### config.mk
export PLATFORM = ihp-sg13g2
export DESIGN_NAME = stopwatch_up
export DESIGN_NICKNAME = d
export VERILOG_FILES = /design/src/rtl/stopwatch_up_pkg.sv /design/src/rtl/stopwatch_up_bcd_up.sv /design/src/rtl/stopwatch_up.sv
export SDC_FILE = /design/constraint.sdc
export NUM_CORES = 1
export LEC_CHECK = 0
export BUFFER_PORTS_ARGS = -buffer_cell sg13g2_buf_2
export CAP_MARGIN = 40
export CORE_UTILIZATION = 48
export DETAILED_ROUTE_END_ITERATION = 12
export GPL_ROUTABILITY_DRIVEN = 0
export MAX_ROUTING_LAYER = Metal4
export PLACE_DENSITY = 0.76
export REMOVE_ABC_BUFFERS = 1
export SLEW_MARGIN = 0
export SYNTH_ARGS = -nofsm -noshare
export SYNTH_HDL_FRONTEND = slang
export SYNTH_SLANG_ARGS = --single-unit
### constraint.sdc
create_clock -name clk -period 1.03 [get_ports clk]
set_input_delay 0.1545 -clock clk [delete_from_list [all_inputs] [get_ports clk]]
set_output_delay 0.1545 -clock clk [all_outputs]
set_load 0.05 [all_outputs]
### src/rtl/stopwatch_up_pkg.sv
// Shared types and constants for the count-up BCD seconds stopwatch.
package stopwatch_up_pkg;

  localparam int DIGIT_W = 4;

  typedef enum logic [1:0] {
    ST_IDLE  = 2'd0,
    ST_RUN   = 2'd1,
    ST_PAUSE = 2'd2,
    ST_DONE  = 2'd3
  } state_t;

  localparam logic [15:0] LED_ALL = 16'hFFFF;
  localparam logic [15:0] LED_RUN = 16'h0001;
  localparam logic [15:0] LED_LAP = 16'h0002;
  localparam logic [15:0] LED_OFF = 16'h0000;

  // Next value of a single BCD digit counting 0..9.
  function automatic logic [DIGIT_W-1:0] bcd_next(input logic [DIGIT_W-1:0] d);
    return (d == 4'd9) ? 4'd0 : d + 4'd1;
  endfunction

endpackage

### src/rtl/stopwatch_up_bcd_up.sv
// One BCD digit that counts up on inc and wraps to 0 after reaching limit.
module bcd_up
  import stopwatch_up_pkg::*;
(
  input  logic               clk,
  input  logic               rst_h,
  input  logic               clr,
  input  logic               inc,
  input  logic [DIGIT_W-1:0] limit,
  output logic [DIGIT_W-1:0] q,
  output logic               carry
);

  logic [DIGIT_W-1:0] q_q;
  logic [DIGIT_W-1:0] q_d;
  logic               wrap;

  assign wrap  = inc && (q_q == limit);
  assign carry = wrap;
  assign q     = q_q;

  always_comb begin
    q_d = q_q;
    if (clr) begin
      q_d = '0;
    end else if (inc) begin
      q_d = wrap ? '0 : q_q + 4'd1;
    end
  end

  always_ff @(posedge clk) begin
    if (rst_h) begin
      q_q <= '0;
    end else begin
      q_q <= q_d;
    end
  end

endmodule

### src/rtl/stopwatch_up.sv
// Count-up BCD seconds stopwatch with start/pause and lap/clear buttons.
// Optional lap-hold display is enabled by defining STOPWATCH_LAP_EN.
module stopwatch_up
  import stopwatch_up_pkg::*;
#(
  parameter logic [3:0] LIMIT_TENS = 4'd3,
  parameter logic [3:0] LIMIT_ONES = 4'd0
) (
  input  logic         clk,
  input  logic         rst_h,
  input  logic         tick_1hz,
  input  logic         start_pulse,
  input  logic         lap_pulse,
  output logic [3:0]   value1,
  output logic [3:0]   value0,
  output logic         running,
  output logic         done,
  output logic [15:0]  led,
  output state_t       state_dbg
);

  // Handshake: tick_1hz, start_pulse and lap_pulse are one-clk-wide
  // strobes with no ready/back-pressure; each is consumed on the edge it is seen.
  state_t             state_q;
  logic               running_q;
  logic               done_q;
  logic [15:0]        led_q;
  logic [DIGIT_W-1:0] ones_q;
  logic [DIGIT_W-1:0] tens_q;
  logic [DIGIT_W-1:0] ones_d;
  logic [DIGIT_W-1:0] tens_d;
  logic               ones_carry;
  logic               tens_carry_unused;
  logic               run_tick;
  logic               hit;
  logic               clr;

  assign run_tick = (state_q == ST_RUN) && tick_1hz;

  // Look-ahead of the incremented count, so DONE is entered on the same edge.
  assign ones_d = bcd_next(ones_q);
  assign tens_d = (ones_q == 4'd9) ? tens_q + 4'd1 : tens_q;
  assign hit    = run_tick && (tens_d == LIMIT_TENS) && (ones_d == LIMIT_ONES);

  assign clr = ((state_q == ST_DONE)  && start_pulse) ||
               ((state_q == ST_PAUSE) && lap_pulse && !start_pulse);

  bcd_up u_ones (
    .clk   (clk),
    .rst_h (rst_h),
    .clr   (clr),
    .inc   (run_tick),
    .limit (4'd9),
    .q     (ones_q),
    .carry (ones_carry)
  );

  bcd_up u_tens (
    .clk   (clk),
    .rst_h (rst_h),
    .clr   (clr),
    .inc   (ones_carry),
    .limit (LIMIT_TENS),
    .q     (tens_q),
    .carry (tens_carry_unused)
  );

`ifdef STOPWATCH_LAP_EN
  logic               hold_q;
  logic [DIGIT_W-1:0] snap1_q;
  logic [DIGIT_W-1:0] snap0_q;
`endif

  always_ff @(posedge clk) begin
    if (rst_h) begin
      state_q   <= ST_IDLE;
      running_q <= 1'b0;
      done_q    <= 1'b0;
      led_q     <= LED_OFF;
`ifdef STOPWATCH_LAP_EN
      hold_q    <= 1'b0;
      snap1_q   <= '0;
      snap0_q   <= '0;
`endif
    end else begin
      case (state_q)
        ST_IDLE: begin
          if (start_pulse) begin
            state_q   <= ST_RUN;
            running_q <= 1'b1;
            led_q     <= LED_RUN;
          end
        end
        ST_RUN: begin
          if (hit) begin
            state_q   <= ST_DONE;
            running_q <= 1'b0;
            done_q    <= 1'b1;
            led_q     <= LED_ALL;
`ifdef STOPWATCH_LAP_EN
            hold_q    <= 1'b0;
`endif
          end else if (start_pulse) begin
            state_q   <= ST_PAUSE;
            running_q <= 1'b0;
            led_q     <= LED_OFF;
`ifdef STOPWATCH_LAP_EN
            hold_q    <= 1'b0;
`endif
          end
`ifdef STOPWATCH_LAP_EN
          else if (lap_pulse) begin
            hold_q  <= !hold_q;
            snap1_q <= tens_q;
            snap0_q <= ones_q;
            led_q   <= hold_q ? LED_RUN : (LED_RUN | LED_LAP);
          end
`endif
        end
        ST_PAUSE: begin
          if (start_pulse) begin
            state_q   <= ST_RUN;
            running_q <= 1'b1;
            led_q     <= LED_RUN;
          end else if (lap_pulse) begin
            state_q   <= ST_IDLE;
          end
        end
        default: begin
          if (start_pulse) begin
            state_q <= ST_IDLE;
            done_q  <= 1'b0;
            led_q   <= LED_OFF;
          end
        end
      endcase
    end
  end

`ifdef STOPWATCH_LAP_EN
  assign value1 = hold_q ? snap1_q : tens_q;
  assign value0 = hold_q ? snap0_q : ones_q;
`else
  assign value1 = tens_q;
  assign value0 = ones_q;
`endif

  assign running   = running_q;
  assign done      = done_q;
  assign led       = led_q;
  assign state_dbg = state_q;

endmodule

### ihp-sg13g2_excerpts/config.mk
# Some lines of ihp-sg13g2/config.mk
# The design's config.mk overrides what is set with ?=.
export DONT_USE_CELLS += \
sg13g2_lgcp_1 \
sg13g2_sighold \
sg13g2_slgcp_1 \
sg13g2_dfrbp_2
export IO_PLACER_V ?= Metal2
export IO_PLACER_H ?= Metal3
export MIN_ROUTING_LAYER    ?= Metal2
export MAX_ROUTING_LAYER    ?= Metal5
### ihp-sg13g2_excerpts/tech.lef
# Some lines of ihp-sg13g2/lef/sg13g2_tech.lef
LAYER Metal1
  TYPE ROUTING ;
  DIRECTION HORIZONTAL ;
  PITCH 0.42 ;
  WIDTH 0.16 ;
END Metal1
LAYER Metal2
  TYPE ROUTING ;
  DIRECTION VERTICAL ;
  PITCH 0.48 ;
  WIDTH 0.20 ;
END Metal2
LAYER Metal3
  TYPE ROUTING ;
  DIRECTION HORIZONTAL ;
  PITCH 0.42 ;
  WIDTH 0.20 ;
END Metal3
LAYER Metal4
  TYPE ROUTING ;
  DIRECTION VERTICAL ;
  PITCH 0.48 ;
  WIDTH 0.20 ;
END Metal4
LAYER Metal5
  TYPE ROUTING ;
  DIRECTION HORIZONTAL ;
  PITCH 0.42 ;
  WIDTH 0.20 ;
END Metal5
# Some lines of ihp-sg13g2/lef/sg13g2_stdcell.lef
SITE CoreSite
  CLASS CORE ;
  SIZE 0.48 BY 3.78 ;
END CoreSite
### ihp-sg13g2_excerpts/setRC.tcl
# Some lines of ihp-sg13g2/setRC.tcl
# Resistance in kohm and capacitance in pF, per um of wire. Final timing uses extracted values instead.
set_layer_rc -layer Metal2 -resistance 2.53519E-03 -capacitance 1.69121E-04
set_layer_rc -layer Metal3 -resistance 1.54329E-03 -capacitance 1.82832E-04
set_layer_rc -layer Metal4 -resistance 6.31424E-04 -capacitance 1.66454E-04
set_layer_rc -layer Metal5 -resistance 6.84051E-04 -capacitance 8.57431E-05
set_wire_rc -signal -resistance 2.07259E-03 -capacitance 1.73072E-04
set_wire_rc -clock -resistance 2.48603E-03 -capacitance 1.44812E-04
### ihp-sg13g2_excerpts/cells.lib
/* Parts of the Liberty data used for synthesis and timing (excerpt, values as in the source). It
   holds, for a selection of cell families, the type with the most total area after synthesis. It
   also covers part of the worst setup path after synthesis. Delay tables are given for some arcs of
   that path. Of an arc's conditions, only those that set its delay on the path are kept. Other
   cells, attributes and tables are omitted. */
/* ihp-sg13g2/lib/sg13g2_stdcell_typ_1p20V_25C.lib */
library (sg13g2_stdcell_typ_1p20V_25C) {
  delay_model : table_lookup;
  capacitive_load_unit (1,pf);
  leakage_power_unit : "1pW";
  time_unit : "1ns";
  voltage_unit : "1V";
  nom_temperature : 25;
  nom_voltage : 1.2;
  operating_conditions (sg13g2_stdcell_typ_1p20V_25C) {
    process : 1;
    temperature : 25;
    voltage : 1.2;
  }
  lu_table_template (TIMING_DELAY_7x7ds1) {
    variable_1 : input_net_transition;
    variable_2 : total_output_net_capacitance;
  }
  cell (sg13g2_a21oi_1) {
    area : 9.072;
    cell_leakage_power : 114.477;
    pin (Y) {
      direction : "output";
      function : "!((A1*A2)+B1)";
    }
    pin (A1) {
      direction : "input";
      capacitance : 0.00301392;
    }
    pin (A2) {
      direction : "input";
      capacitance : 0.00304949;
    }
    pin (B1) {
      direction : "input";
      capacitance : 0.00287829;
    }
  }
  cell (sg13g2_a221oi_1) {
    area : 14.5152;
    pin (Y) {
      direction : "output";
      function : "!((A1*A2)+(B1*B2)+C1)";
      timing () {
        related_pin : "B1";
        timing_sense : negative_unate;
        timing_type : combinational;
        when : "(A1 * !A2 * B2 * !C1)";
        cell_rise (TIMING_DELAY_7x7ds1) {
          index_1 ("0.0186, 0.0966, 0.174, 0.3294, 0.6408, 1.263, 2.5074");
          index_2 ("0.001, 0.0234, 0.039, 0.0648, 0.108, 0.18, 0.3");
          values ( \
            "0.0954356, 0.296232, 0.433787, 0.660945, 1.04095, 1.67418, 2.72955", \
            "0.122105, 0.32595, 0.464102, 0.691878, 1.0722, 1.70558, 2.76193", \
            "0.141586, 0.351917, 0.490416, 0.718543, 1.0994, 1.73289, 2.78956", \
            "0.169938, 0.40228, 0.54362, 0.772564, 1.15366, 1.78748, 2.84372", \
            "0.207464, 0.48954, 0.64349, 0.881386, 1.26593, 1.90095, 2.95675", \
            "0.254606, 0.618826, 0.801697, 1.06937, 1.4767, 2.12261, 3.17955", \
            "0.323366, 0.80188, 1.03714, 1.36095, 1.83484, 2.5348, 3.6255" \
          );
        }
      }
    }
    pin (A1) {
      direction : "input";
      capacitance : 0.00296655;
    }
    pin (A2) {
      direction : "input";
      capacitance : 0.00300247;
    }
    pin (B1) {
      direction : "input";
      capacitance : 0.00292453;
    }
    pin (B2) {
      direction : "input";
      capacitance : 0.00302059;
    }
    pin (C1) {
      direction : "input";
      capacitance : 0.0028559;
    }
  }
  cell (sg13g2_dfrbpq_1) {
    area : 48.9888;
    cell_leakage_power : 510.516;
    pin (Q) {
      direction : "output";
      function : "IQ";
    }
    pin (CLK) {
      direction : "input";
      capacitance : 0.00276968;
    }
    pin (D) {
      direction : "input";
      capacitance : 0.00141962;
    }
    pin (RESET_B) {
      direction : "input";
      capacitance : 0.00508666;
    }
    ff (IQ,IQN) {
      clear : "RESET_B'";
      clocked_on : "CLK";
      next_state : "D";
    }
  }
  cell (sg13g2_nand2b_1) {
    area : 9.072;
    cell_leakage_power : 128.618;
    pin (Y) {
      direction : "output";
      function : "!(!A_N*B)";
    }
    pin (A_N) {
      direction : "input";
      capacitance : 0.00224218;
    }
    pin (B) {
      direction : "input";
      capacitance : 0.00302537;
    }
  }
  cell (sg13g2_o21ai_1) {
    area : 9.072;
    cell_leakage_power : 126.64;
    pin (Y) {
      direction : "output";
      function : "!((A1+A2)*B1)";
      timing () {
        related_pin : "B1";
        timing_sense : negative_unate;
        timing_type : combinational;
        when : "(!A1 * A2)";
        cell_rise (TIMING_DELAY_7x7ds1) {
          index_1 ("0.0186, 0.0966, 0.174, 0.3294, 0.6408, 1.263, 2.5074");
          index_2 ("0.001, 0.0234, 0.039, 0.0648, 0.108, 0.18, 0.3");
          values ( \
            "0.0262113, 0.103863, 0.156151, 0.242507, 0.386914, 0.627693, 1.0289", \
            "0.049992, 0.147256, 0.200681, 0.287231, 0.43188, 0.672791, 1.0747", \
            "0.0625123, 0.18345, 0.241251, 0.329751, 0.474512, 0.715363, 1.11694", \
            "0.0802571, 0.241576, 0.311932, 0.411152, 0.56194, 0.803997, 1.20556", \
            "0.103777, 0.328262, 0.421662, 0.547293, 0.722422, 0.979961, 1.38616", \
            "0.13537, 0.446501, 0.576663, 0.744918, 0.972709, 1.28196, 1.72688", \
            "0.176977, 0.604649, 0.788552, 1.02673, 1.33513, 1.7471, 2.29607" \
          );
        }
      }
    }
    pin (A1) {
      direction : "input";
      capacitance : 0.00337155;
    }
    pin (A2) {
      direction : "input";
      capacitance : 0.0033406;
    }
    pin (B1) {
      direction : "input";
      capacitance : 0.00320963;
    }
  }
  cell (sg13g2_xnor2_1) {
    area : 14.5152;
    cell_leakage_power : 194.767;
    pin (Y) {
      direction : "output";
      function : "!(A^B)";
    }
    pin (A) {
      direction : "input";
      capacitance : 0.00562179;
    }
    pin (B) {
      direction : "input";
      capacitance : 0.00508831;
    }
  }
}
Word-level counts from Yosys, hierarchy flattened
Cells that the tools add are included.

$add $sub $neg: 2. Eq/ne operators: 11. Mux-type cells: 21. Bitwise operators: 1. Reductions and logical operators: 20.

Operators with widths (number): 16-bit two-way mux (3); 16-bit case mux with 2 select lines (1); 4-bit two-way mux (4); 2-bit two-way mux (6); 4-bit by 1-bit adder with 4-bit output, second input constant (2); 4-bit by 2-bit equality test with 1-bit output, second input constant (2); 1-bit logical AND (8); 3-bit != test, second input constant (2); 2-bit case mux with 3 select lines (1); 3-bit AND reduction (2); 2-bit equality test, second input constant (2); 4-bit equality test, second input constant (1); 4-bit zero test (1); 1-bit two-way mux (4); 2-bit != test, second input constant (2); 1-bit case mux with 2 select lines (2); 4-bit AND reduction (1); 2-bit nonzero test (2); 2-bit OR reduction (2); 3-bit nonzero test (1); 2-bit by 1-bit equality test with 1-bit output, second input constant (1); 2-bit zero test (1); 2-bit by 1-bit != test with 1-bit output, second input constant (1); 1-bit zero test (1); other kinds (2) (2).

Register bits after elaboration: 28. Bits of input ports: 5. Output and inout port bits: 28. Logic and storage cells: 61.

Logic depth before layout (Yosys ltp)
Word-level depth: 7. Depth in mapped cells: 6. Depth with buffers taken out: 5.

Cells and area by module
Synthesis repeated with hierarchy kept, for this count alone.

Cells, all modules: 148. Area total of the unflattened synthesis: 2536.5 sq um.

By module, submodules not included: stopwatch_up (instances 1, cells each 92, area an instance 1622.1 sq um, seq. area each 979.8 sq um); bcd_up (instances 2, cells each 28, area an instance 457.2 sq um, seq. area each 196.0 sq um).

Least setup slack after synthesis
Ideal clock, no wire load.

Path type: flip-flop to flip-flop. From: register u_ones.q_q[2] (netlist: u_ones.q[2]). To: register state_q[1] (netlist: state_dbg[1]). Data arrival time: 1.066 ns. Slack: -0.174 ns. Stages on the path, launching flop included: 7. Path buffers: 1. Path through: dfrbpq_1 > xnor2_1 > nand4_1 > o21ai_1 > nand4_1 > buf_4 > a221oi_1.

Word-level cells in the longest chain between the ends: 7.

RTL lines: from (decl) (RTL line stopwatch_up_bcd_up.sv:14) `logic [DIGIT_W-1:0] q_q;`; from (signal assigned) (RTL line stopwatch_up_bcd_up.sv:35) `q_q <= q_d;`; parallel branches: the longest is 4 deep, another holds 4-bit by 1-bit adder with 4-bit output; 1-bit logical AND (*) (RTL line stopwatch_up.sv:43) `assign hit = run_tick && (tens_d == LIMIT_TENS) && (ones_d == LIMIT_ONES);`; 3-bit != test (no source line) / 2-bit two-way mux (equally long branches); 4-bit AND reduction (no source line) / 2-bit case mux with 3 select lines (equally long branches); to (signal assigned) (RTL line stopwatch_up.sv:76) `state_q <= ST_IDLE;`; to (signal assigned) (RTL line stopwatch_up.sv:89) `state_q <= ST_RUN;`; to (signal assigned) (RTL line stopwatch_up.sv:96) `state_q <= ST_DONE;`; to (decl) (RTL line stopwatch_up.sv:24) `state_t state_q;`.

Mark *: on every way between the ends. A chain may end at the register's enable or synchronous reset.

Worst setup path in the final report
From: register u_ones.q_q[2] (netlist: u_ones.q[2]). To: register led_q[2] (netlist: led[2]).

Word-level cells in the longest chain between the ends: 7.

RTL lines: parallel branches: the longest is 4 deep, another holds 4-bit by 1-bit adder with 4-bit output; 1-bit logical AND (*) (RTL line stopwatch_up.sv:43); 16-bit two-way mux (*) (RTL line stopwatch_up.sv:95) `if (hit) begin`; 16-bit case mux with 2 select lines (*) (RTL line stopwatch_up.sv:86) `case (state_q)`; to (signal assigned) (RTL line stopwatch_up.sv:91) `led_q <= LED_RUN;`; to (signal assigned) (RTL line stopwatch_up.sv:99) `led_q <= LED_ALL;`; to (signal assigned) (RTL line stopwatch_up.sv:106) `led_q <= LED_OFF;`; to (decl) (RTL line stopwatch_up.sv:27) `logic [15:0] led_q;`.

Marked as above.

Use of the excerpt's cells after synthesis
Instances and area: dfrbpq_1 (number 28, total area 1371.7 sq um); a21oi_1 (number 23, total area 208.7 sq um); nand2b_1 (number 18, total area 163.3 sq um); xnor2_1 (number 7, total area 101.6 sq um); o21ai_1 (number 9, total area 81.6 sq um); a221oi_1 (number 1, total area 14.5 sq um); other types (21) (number 51, total area 455.4 sq um); total (number 137, total area 2396.8 sq um).

Slew, load and delay along the worst setup path after synthesis
Ideal clock, no wire load.

Path type: flip-flop to flip-flop. Clock arrival at the launching flip-flop: 0.0000 ns.

Arcs: dfrbpq_1 (timing arc CLK->Q, edges rise->rise, input transition 0.0000 ns, load capacitance 0.0718 pF, cell delay 0.3470 ns); xnor2_1 (timing arc A->Y, edges rise->rise, input transition 0.2970 ns, load capacitance 0.0031 pF, cell delay 0.1562 ns); nand4_1 (timing arc D->Y, edges rise->fall, input transition 0.0982 ns, load capacitance 0.0031 pF, cell delay 0.1263 ns); o21ai_1 (timing arc B1->Y, edges fall->rise, input transition 0.1029 ns, load capacitance 0.0031 pF, cell delay 0.0603 ns); nand4_1 (timing arc B->Y, edges rise->fall, input transition 0.0849 ns, load capacitance 0.0061 pF, cell delay 0.1351 ns); buf_4 (timing arc A->X, edges fall->fall, input transition 0.1388 ns, load capacitance 0.0300 pF, cell delay 0.1341 ns); a221oi_1 (timing arc B1->Y, edges fall->rise, input transition 0.0414 ns, load capacitance 0.0014 pF, cell delay 0.1069 ns).

Data arrival time: 1.0660 ns. Data required time: 0.8916 ns. Slack: -0.1744 ns.

==> results.yml <==
timing:
  maxSlewViolCount: 0
  finClkSkew_ps: 3.79
  finalSetupViolCount: 20
  tightest_slew_ps: 173
  post-route-min-period_ps: 1070
  drv_fanout: 0
  hold-worst-slack_ps: 132
  fmax_mhz: 935
  maxSlewHeadroom_pct: 93.1
  worst_slack_ps: -39.4
  fin_crit_sh_pct: 104
  rsz0062_at_grt: "true"
  tns_ps: -518
  hold_violations: 0
yosys:
  ys_types: 27
  syn_area_per_cell_um2: 17.5
  yosysSeqAreaShare_pct: 57.2
  syn_area_um2: 2400
  syn_inst: 137
  ys.warnings.count: 1
  ys_ff_latch: 28
setup_path:
  cp.depth: 7
  cp-end-kind: "register"
  rr_worst_depth: 7
  cp_top_family: "buffers and inverters"
  required_ps: 1100
  worstSetupPathType: "reg2reg"
  path_cells: "buf_1 -> xnor2_1 -> and3_1 -> nand4_1 -> buf_4 -> buf_8 -> a21oi_2"
  critical-path-max-stage-delay_ps: 210
  ff2ff_setup_slack_ps: -40
  startpoint_type: "register"
  crit_slowest_cell: "dfrbpq_2"
  cp_max_fo: 8
  critPathArrivalTime_ps: 1140
  crit_buf_inv: 3
global_route:
  grt_max_degree: 9
  grt_pass1_vias: 1215
  antenna_found_initial: 0
  grt_pass1_wl_um: 7700
  grt_use_total_pct: 8.85
  grt.overflow.total: 0
final_layout:
  antennaDiodeCount: 0
  final_cell_mix: "buf_2, tiehi, buf_1"
  nNetsFinal: 231
  area_delta_synth_final_pct: 36.1
  nFillCells: 246
  final_common_cell: "buf_2"
  layout-drive-gt1-share_pct: 30.8
  utilization_pct: 68.4
  postLayoutCellArea_um2: 3260
floorplan:
  fp-row-count: 18
  fp.coreArea_um2: 4770
  num_tap_cells: 0
  die_w_um: 106
  initial_utilization_pct: 50.3
  io_pins: 33
  fp.dieArea_um2: 11200
  die_y_um: 106
routing:
  drt_pass1_iterations: 4
  drcViolationCount: 0
  ant_nets: 0
  routed_wirelength_um: 4950
  vias_per_cell: 5.42
  initialDrtViolationCount: 78
  wire_per_inst_um: 22.1
  vias: 1214
worst_hold_path:
  hold_path_class: "in2reg"
  hold_depth: 2
clock_tree:
  cts-root-buf: "buf_4"
  cts_made_buffers: 5
  insertion_delay_ps: 200
  cts_num_sinks: 28
  cts_tree: "built"
  cts_max_level: 2
  cts_buffer_depth: 2
  clkTransAtPathRegs_ps: 50
power:
  p_leak_nw: 110
  power_density_nw_per_um2: 620
  ir_drop_uv: 3930
outcome:
  violations: "negative setup slack"
  status: "finished, violations left"
flow_run:
  drv_cap: 0
place:
  port_buffers: 32
  placed_area_um2: 2970
  hpwlAfterDp_um: 3780
==> routing by layer <==
layer | vias up | global-route usage (%) | wire (um)
Metal5 | - | - | 0
Metal4 | 0 | 0.398 | 303
Metal3 | 52 | 8.54 | 1870
Metal2 | 535 | 17.7 | 2770
Metal1 | 627 | - | -
==> worst paths after layout <==
kind | endpoint | from
max | led[2]$_SDFFE_PP0P_ | u_ones.q[2]$_SDFFE_PP0P_
max reg2reg | led[2]$_SDFFE_PP0P_ | u_ones.q[2]$_SDFFE_PP0P_
min | done$_SDFFE_PP0P_ | rst_h
min reg2reg | led[7]$_SDFFE_PP0P_ | led[7]$_SDFFE_PP0P_
==> logic make-up (layout without fill, tap and decap cells) <==
logic type,after synthesis,in the layout,share of synthesized area [%]
AO/OA/AOI/OAI,35,35,13.8
XOR/XNOR,7,7,4.24
buffers and inverters,18,78,5.90
flip-flops,28,28,57.2
other,1,28,0.303
AND/OR/NAND/NOR,48,48,18.5
==> layout make-up <==
type,count,area (um2),area share (%)
Clock buffer,5,72.6,2.22
Timing Repair Buffer,64,591,18.1
Tie cell,28,203,6.23
Multi-Input combinational cell,90,963,29.5
Inverter,9,49.0,1.50
Sequential cell,28,1380,42.4
==> worst reg2reg max path, stage by stage, from the launching register on <==
cell and delay (ps):
dfrbpq_2 210, buf_1 90, xnor2_1 90, and3_1 140, nand4_1 120, buf_4 130, buf_8 90, a21oi_2 70
==> what timing repair did <==
item                       in CTS  in global routing
pin swaps                       5                 11
gates resized for setup        17                 12
setup endpoints to repair      23                 28
cloned                          0                  0
setup buffers                   4                  8
hold buffers                    0                  0
==> stage by stage <==
step	setup slack, ps	total power [mW]	instances
2_1_floorplan	-606	1.58	155
3_3_place_gp	-8.11	1.63	208
3_5_place_dp	-91.3	1.63	208
4_1_cts	-18.6	2.03	217
5_1_grt	-138	2.08	224
6_report	-39.4	2.02	224
==> report_power, final <==
group          switching (mW)  total [mW]  internal (mW)
Combinational          0.0877       0.134         0.0464
Sequential            0.00853        1.49           1.48
Clock                   0.215       0.395          0.180
==> cell usage after synthesis (all sizes together) <==
master   n  share of area (%)
and2     1               0.38
tiehi    1               0.30
nand3    3                1.1
nor4     2                1.4
nor2b    2               0.91
a21o     2                1.1
and3     1               0.53
nor3     3                1.1
nor2     7                2.1
nand3b   1               0.53
o21ai    9                3.4
xnor2    7                4.2
or3      1               0.53
buf      9                3.9
or2      1               0.38
dfrbpq  28                 57
inv      9                2.0
nand2    6                1.8
a21oi   23                8.7
nand4    2               0.91
nand2b  18                6.8
a221oi   1               0.61
==> state kept, by name (all words and copies together), names as in the netlist <==
name and count:
led 16, u_tens.q 4, u_ones.q 4, done 1, state_dbg 2, running 1
No activity file was read; power rests on OpenSTA's default activity.
